--- src/rtl/alu_iterative_exec_if.sv ---
// Request/result handshake bundle for the iterative execute ALU.
// master drives requests and result_ready; slave is the ALU side.
interface alu_iterative_exec_if #(
  parameter int DATA_WIDTH = 32
);
  logic                  valid_in;
  logic                  ready_out;
  logic [3:0]            aluControl;
  logic [DATA_WIDTH-1:0] operandA;
  logic [DATA_WIDTH-1:0] operandB;
  logic                  result_valid;
  logic                  result_ready;
  logic [DATA_WIDTH-1:0] result;
  logic                  zero;
  logic                  overflow;

  modport master (
    output valid_in,
    output aluControl,
    output operandA,
    output operandB,
    output result_ready,
    input  ready_out,
    input  result_valid,
    input  result,
    input  zero,
    input  overflow
  );

  modport slave (
    input  valid_in,
    input  aluControl,
    input  operandA,
    input  operandB,
    input  result_ready,
    output ready_out,
    output result_valid,
    output result,
    output zero,
    output overflow
  );
endinterface

--- src/rtl/alu_iterative_exec.sv ---
// Execute-stage ALU: single-cycle logic/arith, bit-serial shifter.
// Ports: clock, reset (sync high), flush, bus (slave handshake).
module alu_iterative_exec #(
  parameter int DATA_WIDTH  = 32,
  parameter int SHAMT_WIDTH = 5
) (
  input  logic clock,
  input  logic reset,
  input  logic flush,
  alu_iterative_exec_if.slave bus
);

  localparam logic [3:0] ALU_ZERO = 4'd0;
  localparam logic [3:0] ALU_ADD  = 4'd1;
  localparam logic [3:0] ALU_SUB  = 4'd2;
  localparam logic [3:0] ALU_AND  = 4'd3;
  localparam logic [3:0] ALU_OR   = 4'd4;
  localparam logic [3:0] ALU_XOR  = 4'd5;
  localparam logic [3:0] ALU_SLT  = 4'd6;
  localparam logic [3:0] ALU_SLL  = 4'd7;
  localparam logic [3:0] ALU_SRL  = 4'd8;
  localparam logic [3:0] ALU_SRA  = 4'd9;
  localparam logic [3:0] ALU_LUI  = 4'd10;

  localparam int MSB = DATA_WIDTH - 1;

  typedef enum logic [1:0] {
    IDLE,
    SHIFT,
    DONE
  } state_t;

  typedef enum logic [1:0] {
    SH_LL,
    SH_RL,
    SH_RA
  } shkind_t;

  state_t                 state;
  state_t                 state_nx;
  shkind_t                kind;
  logic [DATA_WIDTH-1:0]  acc;
  logic [DATA_WIDTH-1:0]  acc_step;
  logic [SHAMT_WIDTH-1:0] cnt;
  logic                   ovf;

  logic [DATA_WIDTH-1:0]  a;
  logic [DATA_WIDTH-1:0]  b;
  logic [DATA_WIDTH-1:0]  sum;
  logic [DATA_WIDTH-1:0]  diff;
  logic [DATA_WIDTH-1:0]  alu_res;
  logic                   alu_ovf;
  logic [SHAMT_WIDTH-1:0] shamt;

  logic is_add;
  logic is_sub;
  logic is_and;
  logic is_or;
  logic is_xor;
  logic is_slt;
  logic is_sll;
  logic is_srl;
  logic is_sra;
  logic is_lui;
  logic is_shift;
  logic accept;
  logic done;

  assign a     = bus.operandA;
  assign b     = bus.operandB;
  assign shamt = a[SHAMT_WIDTH-1:0];
  assign sum   = a + b;
  assign diff  = a - b;

  assign is_add   = bus.aluControl == ALU_ADD;
  assign is_sub   = bus.aluControl == ALU_SUB;
  assign is_and   = bus.aluControl == ALU_AND;
  assign is_or    = bus.aluControl == ALU_OR;
  assign is_xor   = bus.aluControl == ALU_XOR;
  assign is_slt   = bus.aluControl == ALU_SLT;
  assign is_sll   = bus.aluControl == ALU_SLL;
  assign is_srl   = bus.aluControl == ALU_SRL;
  assign is_sra   = bus.aluControl == ALU_SRA;
  assign is_lui   = bus.aluControl == ALU_LUI;
  assign is_shift = is_sll | is_srl | is_sra;

  assign bus.ready_out = (state == IDLE) && !reset;
  assign accept = bus.valid_in && bus.ready_out && !flush;

  // ALU_ZERO and undefined codes fall to the default: result 0.
  always_comb begin
    alu_res = '0;
    alu_ovf = 1'b0;
    unique case (1'b1)
      is_add: begin
        alu_res = sum;
        alu_ovf = (a[MSB] == b[MSB]) && (sum[MSB] != a[MSB]);
      end
      is_sub: begin
        alu_res = diff;
        alu_ovf = (a[MSB] != b[MSB]) && (diff[MSB] != a[MSB]);
      end
      is_and: alu_res = a & b;
      is_or:  alu_res = a | b;
      is_xor: alu_res = a ^ b;
      is_slt: alu_res = {{MSB{1'b0}}, $signed(a) < $signed(b)};
      is_lui: alu_res = {b[15:0], 16'h0};
      default: alu_res = '0;
    endcase
  end

  always_comb begin
    acc_step = acc;
    unique case (kind)
      SH_LL:   acc_step = {acc[MSB-1:0], 1'b0};
      SH_RL:   acc_step = {1'b0, acc[MSB:1]};
      default: acc_step = {acc[MSB], acc[MSB:1]};
    endcase
  end

  always_ff @(posedge clock) begin
    if (reset) begin
      state <= IDLE;
    end else begin
      state <= state_nx;
    end
  end

  always_comb begin
    state_nx = state;
    if (flush) begin
      state_nx = IDLE;
    end else begin
      unique case (state)
        IDLE: begin
          if (accept) begin
            if (is_shift && (shamt != '0)) begin
              state_nx = SHIFT;
            end else begin
              state_nx = DONE;
            end
          end
        end
        SHIFT: begin
          if (cnt == SHAMT_WIDTH'(1)) begin
            state_nx = DONE;
          end
        end
        DONE: begin
          if (bus.result_ready) begin
            state_nx = IDLE;
          end
        end
        default: state_nx = IDLE;
      endcase
    end
  end

  // acc doubles as the shift register and the held result.
  always_ff @(posedge clock) begin
    if (reset) begin
      acc  <= '0;
      cnt  <= '0;
      ovf  <= 1'b0;
      kind <= SH_LL;
    end else if (flush) begin
      cnt <= '0;
      ovf <= 1'b0;
    end else begin
      unique case (state)
        IDLE: begin
          if (accept) begin
            acc <= is_shift ? b : alu_res;
            ovf <= alu_ovf;
            cnt <= is_shift ? shamt : '0;
            if (is_sll) begin
              kind <= SH_LL;
            end else if (is_srl) begin
              kind <= SH_RL;
            end else begin
              kind <= SH_RA;
            end
          end
        end
        SHIFT: begin
          acc <= acc_step;
          cnt <= cnt - SHAMT_WIDTH'(1);
        end
        default: begin
        end
      endcase
    end
  end

  assign done             = state == DONE;
  assign bus.result_valid = done;
  assign bus.result       = done ? acc : '0;
  assign bus.zero         = done && (acc == '0);
  assign bus.overflow     = done && ovf;

endmodule

--- src/flat_wrapper.sv ---
// flat-port wrapper written by rule: the top's interface ports become plain ports
module alu_iterative_exec_flat 
#(
  parameter int DATA_WIDTH  = 32,
  parameter int SHAMT_WIDTH = 5
)
  (clock, reset, flush, bus_valid_in, bus_aluControl, bus_operandA, bus_operandB, bus_result_ready, bus_ready_out, bus_result_valid, bus_result, bus_zero, bus_overflow);
  alu_iterative_exec_if #(.DATA_WIDTH(DATA_WIDTH)) bus_i ();
  input  logic clock;
  input  logic reset;
  input  logic flush;
  input wire logic [$bits(bus_i.valid_in)-1:0] bus_valid_in;
  input wire logic [$bits(bus_i.aluControl)-1:0] bus_aluControl;
  input wire logic [$bits(bus_i.operandA)-1:0] bus_operandA;
  input wire logic [$bits(bus_i.operandB)-1:0] bus_operandB;
  input wire logic [$bits(bus_i.result_ready)-1:0] bus_result_ready;
  output wire logic [$bits(bus_i.ready_out)-1:0] bus_ready_out;
  output wire logic [$bits(bus_i.result_valid)-1:0] bus_result_valid;
  output wire logic [$bits(bus_i.result)-1:0] bus_result;
  output wire logic [$bits(bus_i.zero)-1:0] bus_zero;
  output wire logic [$bits(bus_i.overflow)-1:0] bus_overflow;
  assign bus_i.valid_in = bus_valid_in;
  assign bus_i.aluControl = bus_aluControl;
  assign bus_i.operandA = bus_operandA;
  assign bus_i.operandB = bus_operandB;
  assign bus_i.result_ready = bus_result_ready;
  assign bus_ready_out = bus_i.ready_out;
  assign bus_result_valid = bus_i.result_valid;
  assign bus_result = bus_i.result;
  assign bus_zero = bus_i.zero;
  assign bus_overflow = bus_i.overflow;
  alu_iterative_exec #(.DATA_WIDTH(DATA_WIDTH), .SHAMT_WIDTH(SHAMT_WIDTH)) u_core (.clock(clock), .reset(reset), .flush(flush), .bus(bus_i));
endmodule
--- config.mk ---
export PLATFORM = asap7
export DESIGN_NAME = alu_iterative_exec_flat
export DESIGN_NICKNAME = d
export VERILOG_FILES = /design/src/rtl/alu_iterative_exec_if.sv /design/src/rtl/alu_iterative_exec.sv /design/src/flat_wrapper.sv
export SDC_FILE = /design/constraint.sdc
export NUM_CORES = 1
export LEC_CHECK = 0
export BUFFER_PORTS_ARGS = -buffer_cell BUFx2_ASAP7_75t_R
export CAP_MARGIN = 0
export CORE_MARGIN = 1
export CORE_UTILIZATION = 60
export CORNER = BC
export DETAILED_ROUTE_END_ITERATION = 10
export GPL_TIMING_DRIVEN = 0
export HOLD_SLACK_MARGIN = 8.0
export PLACE_DENSITY = 0.94
export SYNTH_ARGS = -nofsm -noshare
export SYNTH_HDL_FRONTEND = slang
export SYNTH_SLANG_ARGS = --single-unit
--- constraint.sdc ---
# times in ps, capacitances in fF
create_clock -name clock -period 935 [get_ports clock]
set_clock_uncertainty 20 [all_clocks]
set_input_delay 187 -clock clock [delete_from_list [all_inputs] [get_ports clock]]
set_output_delay 187 -clock clock [all_outputs]
set_load 2 [all_outputs]
==> results of run 1 <==
cell families after synthesis:
| family | after synthesis |
|---|---|
| adders and majority gates | 57 |
| buffers and inverters | 212 |
| DFF | 42 |
| and+or+nand+nor | 443 |
| AOI/OAI and AO/OA | 428 |
| xor gates and xnor gates | 45 |
metrics by stage:
stage | setup WS [ps] | total power [mW]
after detailed placement | 366 | 0.280
after CTS | 413 | 0.324
final | 404 | 0.329
after global placement | 373 | 0.277
after floorplan | 420 | 0.250
after global routing | 404 | 0.335
critical path: cells and delay by family:
family | cells | cell delay [ps]
AO/OA/AOI/OAI | 10 | 248
buffers and inverters | 4 | 64
adder cells (fa/ha/maj) | 1 | 34
AND/OR/NAND/NOR | 1 | 14
metal layers:
layer | part of all wire (%) | vias to the layer above
M1 | - | 4618
M2 | 28 | 6487
M3 | 47 | 1639
M4 | 19 | 258
M5 | 5.4 | 23
M6 | 0.47 | 2
M7 | 0.026 | -
report_power, final:
part	switching [mW]	total, mW	internal (mW)	leakage (nW)
Combinational	0.112	0.209	0.0960	89.4
Clock	0.0230	0.0469	0.0239	0.739
Sequential	0.00297	0.0738	0.0709	6.91
cells in the mapped netlist, drive strengths merged, types with 5 or more instances:
library cell,count
AO21,139
INV,115
AND2,98
BUF,97
AND3,81
NAND2,76
NOR2,63
OA21,63
MAJ,54
DFFHQN,42
AO221,39
AO32,38
OA211,38
OR3,35
AOI21,29
AND4,27
OR2,26
XNOR2,23
XOR2,22
OR4,19
OAI21,18
OAI22,14
AOI211,12
AO31,6
AOI221,6
OA22,6
AO22,5
AOI22,5
NOR3,5
OR5,5
flip-flops by register name, indices dropped and copies added, names as in the netlist:
| name | flops |
|---|---|
| u_core.acc | 32 |
| u_core.state | 2 |
| u_core.kind | 2 |
| u_core.cnt | 5 |
| u_core.ovf | 1 |
layout make-up:
class	count	share of cell area (%)
multi-input cells	973	75.3
flip-flops and latches	42	8.77
plain buffers	97	5.60
repair buffers	73	3.81
inverters	115	3.61
well taps	108	2.26
clock buffers	8	0.669
worst max-delay path by stage:
stage                          from                           to  slack, ps  cells past startpoint
finish              bus_operandB[1]  u_core.acc[31]$_SDFFE_PP0P_        404                     16
detailed placement  bus_operandB[1]  u_core.acc[31]$_SDFFE_PP0P_        366                     16
global route        bus_operandB[1]  u_core.acc[31]$_SDFFE_PP0P_        404                     16
CTS                 bus_operandB[1]  u_core.acc[31]$_SDFFE_PP0P_        413                     16
floorplan           bus_operandA[5]  u_core.acc[31]$_SDFFE_PP0P_        420                     15
global placement    bus_operandB[1]  u_core.acc[31]$_SDFFE_PP0P_        373                     16
==> qor.csv, run 1 <==
stage,metric,value,unit
outcome,outcome,"complete, no violations",
critical_path,WP data arrival,553,ps
route,Post-DRT Antenna Nets,0,
logic_synthesis,"Primary FF master, synth",DFFHQNx1,
timing,final hold vios,0,
route,M2 wire length,1080,um
logic_synthesis,unique cell type count in the Yosys netlist,52,
logic_synthesis,Synth area leaders,"DFFHQNx1 (9.4%), AO21x1 (9.3%), AND2x2 (6.5%), AND3x1 (5.4%), MAJx2 (5.4%)",
critical_path,CP required,957,ps
clock_network,root buf cell,BUFx4,
logic_synthesis,Mapped Cells,1227,
global_routing,GR peak layer,M2,
final_layout,most frequent cells in the layout,"BUFx2 (152), AO21x1 (138), INVx1 (114), AND2x2 (97), AND3x1 (81)",
placed_design,Post-DP HPWL,3140,um
global_routing,GR M4 Demand/Resource,5.81,%
die,Initial Utilization,60.8,%
logic_synthesis,flip-flop and latch count after synthesis,42,
critical_path,worst setup path category,input pin to flop,
die,IO Pins,109,
logic_synthesis,post-synthesis compound-gate area fraction,38.1,%
critical_path,max incr delay on CP,34,ps
placed_design,IO Port Bufs,73,
clock_network,Post CTS Setup Buffer Count,0,
timing,Fmax,1880,MHz
logic_synthesis,main combinational cell family by area after synthesis,compound AO/OA/AOI/OAI gates,
route,via count,13000,
power,maximum vdd drop,788,uV
die,die area,280,um^2
power,pwr/cell area,2360,nW/um^2
critical_path,Reg-to-Reg Start,u_core.state[1]$_SDFFE_PP0P_,
route,M3 Wirelength,1790,um
hold_path,hold worst-path end,u_core.acc[0]$_SDFFE_PP0P_,
die,FP Rows,54,
logic_synthesis,synthesized cell area,130,um^2
route,final WL,3850,um
clock_network,clock buffer count from CTS,5,
global_routing,largest net degree at the start of global routing,13,
clock_network,CTS sink cnt,42,
clock_network,quantity of hold-fixing buffers added after cts,0,
timing,slew margin rel.,74.8,%
global_routing,global-route wire length before repair,5770,um
die,core footprint,214,um^2
global_routing,M2 Usage GRT,33.6,%
die,Die W,16.7,um
global_routing,M3 usage,32.5,%
clock_network,clk slew on worst S/H paths,20,ps
final_layout,"most common cell after layout, fill and taps aside",BUFx2,
critical_path,reg2reg path depth,9,
final_layout,area growth from synthesis to layout,7.22,%
logic_synthesis,Simple-Gate Fraction of Synth Area,31.1,%
logic_synthesis,Mapped Nets,1303,
global_routing,total grt overflow,0,
timing,WHS,30.5,ps
hold_path,critical hold path startpoint,u_core.acc[0]$_SDFFE_PP0P_,
hold_path,worst hold path class,flop to flop,
timing,"Slew Viols, Final",0,
clock_network,Bufs on Longest Clock Path,2,
clock_network,cells resized by post-CTS repair,0,
logic_synthesis,"area leader, netlist",DFFHQNx1,
logic_synthesis,"Seq/Total Area, Yosys",9.41,%
timing,setup violators final,0,
route,1st-iter DRT viols,441,
route,M4 routed WL,751,um
timing,RSZ-0062 raised after global routing,no,
final_layout,nets,1383,
critical_path,CP Max Fanout,8,
timing,setup TNS,0,ps
global_routing,total track usage,15.9,%
logic_synthesis,Synth Area per Inst,0.106,um^2
final_layout,fin util,65.2,%
final_layout,antenna diode count,0,
critical_path,crit-path cells,"BUFx2, BUFx2, INVx1, OA222x2, OA31x2, AOI211x1, OA211x2, OA211x2, OA21x2, OAI21x1, INVx1, FAx1, AO221x1, AO221x1, AO32x1, AND2x2",
logic_synthesis,xor and xnor area share after synthesis,5.58,%
route,mean routed wirelength per cell,2.72,um
timing,Worst-Margin Slew,80.5,ps
placed_design,RD Place Congestion,0.708,
logic_synthesis,Yosys top cell area share,9.41,%
route,DRC,0,
clock_network,CTS tree,built,
final_layout,Fillers,1102,
run,max-cap viol count,0,
power,Lkg Pwr,97.1,nW
final_layout,area of the multi-input gates,105,um^2
critical_path,Startpoint Class,input pin,
die,Die Y,16.7,um
critical_path,Reg2Reg Setup Slack,672,ps
final_layout,fin cells,1416,
logic_synthesis,Adder-Cell Fraction of Synth Area,5.91,%
timing,Period minus WS final,531,ps
placed_design,Placed Instances,1408,
route,DRT Pass-1 Iters,4,
final_layout,fraction of final layout cells sized beyond drive strength 1,40.5,%
critical_path,worst reg2reg endpoint,u_core.acc[27]$_SDFFE_PP0P_,
critical_path,crit end category,flop,
placed_design,DP Area,139,um^2
final_layout,sequential cell area,12.2,um^2
logic_synthesis,Synth Warn #,1,
global_routing,number of global-route vias before repair,11400,
hold_path,WHS Path Cells,1,
clock_network,Worst-Skew Late Latency,45,ps
logic_synthesis,ys async rst share,0,%
timing,Tcrit/Tclk final,56.8,%
clock_network,H-tree depth,2,
final_layout,fin area,140,um^2
critical_path,Critical-path top delay cell,FAx1,
route,vias per cell,9.20,
Note: power is estimated with default switching activity, not from simulation.
==> run 2: changes to the inputs <==
ABC_AREA = 1   (was unset)
CORE_UTILIZATION = 56   (was 60)
PLACE_DENSITY = 0.91   (was 0.94)
clock period = 450 ps   (was 935 ps; I/O delays follow)
==> run 2 against run 1 <==
  * Sequential share of layout area fell by 1.5 points
  * Cell count rose by 25%
  * Via count rose by 9.1%
  * Largest cell class unchanged
==> qor.csv, run 2 <==
stage,metric,value,unit
outcome,outcome,"complete, no violations",
clock_network,root buf cell,BUFx4,
die,Die Y,18.8,um
clock_network,clock buffer count from CTS,5,
clock_network,clk slew on worst S/H paths,21,ps
clock_network,H-tree depth,2,
logic_synthesis,flip-flop and latch count after synthesis,42,
clock_network,Post CTS Setup Buffer Count,0,
clock_network,Worst-Skew Late Latency,43,ps
global_routing,total grt overflow,0,
final_layout,"most common cell after layout, fill and taps aside",INVx1,
power,Lkg Pwr,111,nW
logic_synthesis,Mapped Cells,1562,
hold_path,critical hold path startpoint,u_core.cnt[4]$_SDFFE_PP0P_,
timing,setup violators final,0,
critical_path,worst setup path category,input pin to flop,
route,DRC,0,
timing,"Slew Viols, Final",0,
timing,Worst-Margin Slew,73.1,ps
critical_path,reg2reg path depth,9,
final_layout,Regs by FF count,"u_core.acc (32), u_core.cnt (5)",
die,die area,353,um^2
timing,Fmax,2750,MHz
logic_synthesis,"Primary FF master, synth",DFFHQNx1,
timing,slew margin rel.,77.2,%
final_layout,nets,1723,
final_layout,Biggest register,u_core.acc,
hold_path,WHS Path Cells,1,
timing,Period minus WS final,364,ps
global_routing,largest net degree at the start of global routing,15,
route,Post-DRT Antenna Nets,0,
placed_design,RD Place Congestion,0.686,
hold_path,worst hold path class,flop to flop,
die,FP Rows,61,
power,Design Power,0.813,mW
hold_path,hold worst-path end,u_core.cnt[4]$_SDFFE_PP0P_,
logic_synthesis,"area leader, netlist",OAI21x1,
critical_path,CP Max Fanout,7,
route,via count,14200,
critical_path,CP required,472,ps
logic_synthesis,Mapped Nets,1638,
timing,RSZ-0062 raised after global routing,no,
global_routing,global-route wire length before repair,6570,um
clock_network,cells resized by post-CTS repair,0,
final_layout,antenna diode count,0,
logic_synthesis,Synth Warn #,1,
logic_synthesis,synthesized cell area,158,um^2
critical_path,WP data arrival,386,ps
route,mean routed wirelength per cell,2.45,um
die,Die W,18.8,um
placed_design,Post-DP HPWL,3820,um
timing,Tcrit/Tclk final,80.8,%
logic_synthesis,Synth area leaders,"OAI21x1 (13%), NAND2x1 (12%), AOI21x1 (12%), NOR2x1 (10%), DFFHQNx1 (7.8%)",
timing,final hold vios,0,
final_layout,most frequent cells in the layout,"INVx1 (226), NAND2x1 (210), NOR2x1 (184), OAI21x1 (182), AOI21x1 (156)",
die,IO Pins,109,
die,core footprint,276,um^2
logic_synthesis,dominant cell by count in the synthesized netlist,INVx1,
power,maximum vdd drop,1790,uV
global_routing,number of global-route vias before repair,13000,
critical_path,crit end category,flop,
logic_synthesis,unique cell type count in the Yosys netlist,44,
final_layout,fraction of final layout cells sized beyond drive strength 1,26.5,%
final_layout,area growth from synthesis to layout,6.60,%
die,Initial Utilization,57.3,%
critical_path,Reg-to-Reg Start,u_core.state[1]$_SDFFE_PP0P_,
logic_synthesis,"Seq/Total Area, Yosys",7.76,%
power,pwr/cell area,4830,nW/um^2
timing,WHS,26.8,ps
route,1st-iter DRT viols,332,
clock_network,CTS sink cnt,42,
critical_path,worst reg2reg endpoint,u_core.acc[6]$_SDFFE_PP0P_,
route,final WL,4340,um
clock_network,Bufs on Longest Clock Path,2,
critical_path,Reg2Reg Setup Slack,167,ps
route,vias per cell,8.03,
placed_design,IO Port Bufs,78,
final_layout,max FFs per register,32,
clock_network,quantity of hold-fixing buffers added after cts,0,
run,max-cap viol count,0,
timing,setup TNS,0,ps
route,DRT Pass-1 Iters,4,
clock_network,CTS tree,built,
logic_synthesis,top post-synthesis cells by count,"INVx1 (226), NAND2x1 (210), NOR2x1 (184), OAI21x1 (182), AOI21x1 (156)",
global_routing,total track usage,14.9,%
logic_synthesis,Synth Area per Inst,0.101,um^2
critical_path,Startpoint Class,input pin,
logic_synthesis,ys async rst share,0,%
logic_synthesis,Yosys top cell area share,13.4,%
-- run 2: changes by cell type after synthesis, sizes merged, moves of 66 or more --
cell | before | now
NOR2 | 63 | 198
AO21 | 139 | 73
INV | 115 | 236
AOI21 | 29 | 156
OAI21 | 18 | 182
NAND2 | 76 | 227
-- run 2: area by class of cell --
| type | instances | area (um^2) |
|---|---|---|
| clock buffers | 7 | 1.06 |
| flip-flops and latches | 42 | 12.2 |
| plain buffers | 77 | 6.79 |
| well taps | 122 | 3.56 |
| inverters | 236 | 10.5 |
| multi-input cells | 1207 | 128 |
| repair buffers | 78 | 5.69 |
| clock inverters | 1 | 0.117 |
| fillers | 1387 | 107 |
-- run 2: logic make-up (layout without fill, tap and decap cells) --
group	Yosys count	count (layout)	share of synthesized area, %
flip-flops	42	42	7.76
XOR/XNOR	63	63	6.41
AND/OR/NAND/NOR	597	597	35.4
buffers and inverters	313	399	10.9
adder cells (fa/ha/maj)	8	8	0.803
AO/OA/AOI/OAI	539	539	38.7
-- run 2: worst max-delay path by stage --
stage,startpoint,end,slack (ps)
after floorplan,bus_operandB[10],u_core.acc[31]$_SDFFE_PP0P_,75
after global placement,bus_operandA[9],u_core.acc[31]$_SDFFE_PP0P_,37
after detailed placement,bus_operandA[9],u_core.acc[31]$_SDFFE_PP0P_,36
after CTS,bus_operandA[9],u_core.acc[31]$_SDFFE_PP0P_,90
after global routing,bus_operandB[1],u_core.acc[31]$_SDFFE_PP0P_,79
final,bus_operandA[9],u_core.acc[31]$_SDFFE_PP0P_,86
-- run 2: metrics by stage --
stage | std cells | util, % | cell area, um^2 | worst slack (ps)
floorplan | 1562 | - | 158 | 74.7
global placement | 1762 | 60.6 | 167 | 36.8
detailed placement | 1762 | 60.6 | 167 | 35.6
CTS | 1770 | 61.1 | 168 | 89.8
global route | 1770 | 61.1 | 168 | 79.0
finish | 1770 | 61.1 | 168 | 86.5
-- run 2: metal layers --
metal / vias up / global-route usage [%] / routed length [um]
M7: - / 0 / 0
M1: 5302 / - / -
M4: 207 / 4.72 / 746
M2: 7332 / 31.8 / 1270
M3: 1359 / 30.9 / 2080
M6: 0 / 0 / 0
M5: 6 / 4.94 / 242
-- run 2: worst max-delay path, cell delays in order --
cell     delay, ps
BUFx2           18
XNOR2x2         39
NAND2x2         18
INVx1           10
AOI21x1         17
OAI21x1         14
OAI21x1         14
NAND2x1         15
AOI21x1         27
FAx1            37
AND3x1          16
OR4x1           26
AO21x1          19
OAI21x1         11
AOI21x1          7
-- run 2: where the power goes --
part           leakage, nW  total (mW)  switching, mW  internal (mW)
Sequential            6.91       0.154        0.00554          0.148
Clock                 1.02       0.116         0.0523         0.0636
Combinational          103       0.543          0.349          0.193
Total                  111       0.813          0.407          0.405
==> run 3: changes to the inputs <==
CORE_UTILIZATION = 60   (was 56)
PLACE_DENSITY = 0.93   (was 0.91)
clock period = 340 ps   (was 450 ps; I/O delays follow)
==> run 3 against run 2 <==
  * Register-to-register slack worse by 110 ps
  * Global-route usage up 0.71 points
  * Flip-flop and latch count did not move
  * Via count is 0.77% lower
  * Utilization is 4.5 points higher
  * Non-clock buffer count is 2 higher
  * Cell count is 0.11% lower
  * Combinational power increased by 33%
  * Critical endpoint unchanged
  * Largest cell class unchanged
==> qor.csv, run 3 (same netlist as run 2, synthesis figures left out) <==
stage,metric,value,unit
outcome,outcome,"complete, no violations",
die,core footprint,257,um^2
hold_path,worst hold path class,input pin to flop,
clock_network,root buf cell,BUFx4,
route,via count,14100,
timing,Setup WS post-layout,6.31,ps
route,final WL,4290,um
route,DRT Pass-1 Iters,4,
clock_network,quantity of hold-fixing buffers added after cts,0,
critical_path,crit end category,flop,
critical_path,WP data arrival,357,ps
placed_design,Post-DP HPWL,3790,um
power,pwr/cell area,6170,nW/um^2
critical_path,Reg-to-Reg Start,u_core.state[1]$_SDFFE_PP0P_,
placed_design,Placed Instances,1758,
die,die area,332,um^2
final_layout,"most common cell after layout, fill and taps aside",INVx1,
timing,final hold vios,0,
timing,WHS,24.2,ps
timing,setup TNS,0,ps
placed_design,RD Place Congestion,0.656,
global_routing,total track usage,15.6,%
final_layout,Fillers,1273,
hold_path,critical hold path startpoint,bus_operandB[31],
run,max-cap viol count,0,
final_layout,area growth from synthesis to layout,6.73,%
clock_network,H-tree depth,2,
timing,Worst-Margin Slew,70.5,ps
timing,Fmax,3000,MHz
global_routing,number of global-route vias before repair,12800,
power,maximum vdd drop,3030,uV
global_routing,largest net degree at the start of global routing,14,
die,Die Y,18.2,um
timing,setup violators final,0,
clock_network,Bufs on Longest Clock Path,2,
global_routing,global-route wire length before repair,6500,um
final_layout,antenna diode count,0,
placed_design,dpl ws,-54.7,ps
power,Lkg Pwr,112,nW
critical_path,worst setup path category,input pin to flop,
timing,slew margin rel.,78.0,%
critical_path,CP Max Fanout,7,
clock_network,clk slew on worst S/H paths,20,ps
clock_network,CTS sink cnt,42,
clock_network,Worst-Skew Late Latency,44,ps
timing,RSZ-0062 raised after global routing,no,
critical_path,Startpoint Class,input pin,
critical_path,reg2reg path depth,8,
route,mean routed wirelength per cell,2.43,um
route,1st-iter DRT viols,243,
final_layout,Biggest register,u_core.acc,
placed_design,IO Port Bufs,78,
final_layout,nets,1725,
route,DRC,0,
die,FP Rows,59,
die,Initial Utilization,61.4,%
final_layout,fraction of final layout cells sized beyond drive strength 1,26.8,%
route,vias per cell,7.97,
critical_path,worst reg2reg endpoint,u_core.acc[30]$_SDFFE_PP0P_,
timing,Tcrit/Tclk final,98.1,%
hold_path,WHS Path Cells,3,
hold_path,hold worst-path end,u_core.ovf$_SDFFE_PP0P_,
critical_path,CP required,363,ps
global_routing,total grt overflow,0,
final_layout,fin area,169,um^2
placed_design,DP Area,168,um^2
clock_network,CTS tree,built,
timing,"Slew Viols, Final",0,
clock_network,clock buffer count from CTS,5,
critical_path,Reg2Reg Setup Slack,58,ps
final_layout,most frequent cells in the layout,"INVx1 (224), NAND2x1 (208), NOR2x1 (183), OAI21x1 (182), AOI21x1 (156)",
final_layout,fin cells,1768,
route,Post-DRT Antenna Nets,0,
final_layout,Regs by FF count,"u_core.acc (32), u_core.cnt (5)",
die,Die W,18.2,um
timing,Period minus WS final,334,ps
die,IO Pins,109,
final_layout,max FFs per register,32,
==> run 3: what timing repair did <==
action	4_1_cts	5_1_grt
setup buffers	0	2
pin swaps	1	5
setup endpoints to repair	1	2
gates resized for setup	0	1
==> run 3: cell type report <==
cell class / count / area (um^2) / share of cell area (%)
inverter: 236 / 10.5 / 6.24
clock buffer: 6 / 0.627 / 0.372
tap: 118 / 3.44 / 2.04
buffer: 77 / 7.14 / 4.24
timing repair buffer: 80 / 5.86 / 3.48
multi-input combinational: 1207 / 129 / 76.3
sequential: 42 / 12.2 / 7.27
clock inverter: 2 / 0.146 / 0.0865
==> run 3: where the power goes <==
group          leakage [nW]  internal (mW)  switching (mW)
Combinational           104          0.259           0.464
Sequential             6.91          0.197         0.00729
Clock                 0.565         0.0455          0.0664
==> run 3: worst max-delay path by stage <==
stage | from | endpoint | slack [ps] | cells after the start
floorplan | bus_operandA[13] | u_core.acc[31]$_SDFFE_PP0P_ | -7 | 15
global placement | bus_operandB[1] | u_core.acc[31]$_SDFFE_PP0P_ | -52 | 16
detailed placement | bus_operandB[1] | u_core.acc[31]$_SDFFE_PP0P_ | -55 | 16
CTS | bus_operandB[1] | u_core.acc[31]$_SDFFE_PP0P_ | 1 | 16
global route | bus_operandA[9] | u_core.acc[31]$_SDFFE_PP0P_ | 2 | 15
finish | bus_operandA[19] | u_core.acc[31]$_SDFFE_PP0P_ | 6 | 15
==> run 3: critical path: stages <==
cell	delay (ps)
BUFx2	17
XNOR2x2	34
INVx2	21
NOR2x2	16
NAND2x1	20
NOR2x1	15
OAI21x1	9
NAND2x1	15
AOI21x1	26
FAx1	35
AND3x1	17
OR4x1	23
AO21x1	18
OAI21x1	10
AOI21x1	7
==> run 3: layer usage <==
metal / vias up / routed length (um) / track usage [%]
M7: - / 0 / 0
M6: 0 / 0 / 0
M5: 2 / 234 / 5.30
M4: 171 / 774 / 4.94
M3: 1362 / 2030 / 31.5
M2: 7255 / 1250 / 34.2
M1: 5306 / - / -
==> run 3: stage by stage <==
step | utilization (%) | total power [mW]
after floorplan | - | 0.822
after global placement | 65.1 | 0.911
after detailed placement | 65.1 | 0.921
after CTS | 65.4 | 1.03
after global routing | 65.5 | 1.06
final | 65.5 | 1.04
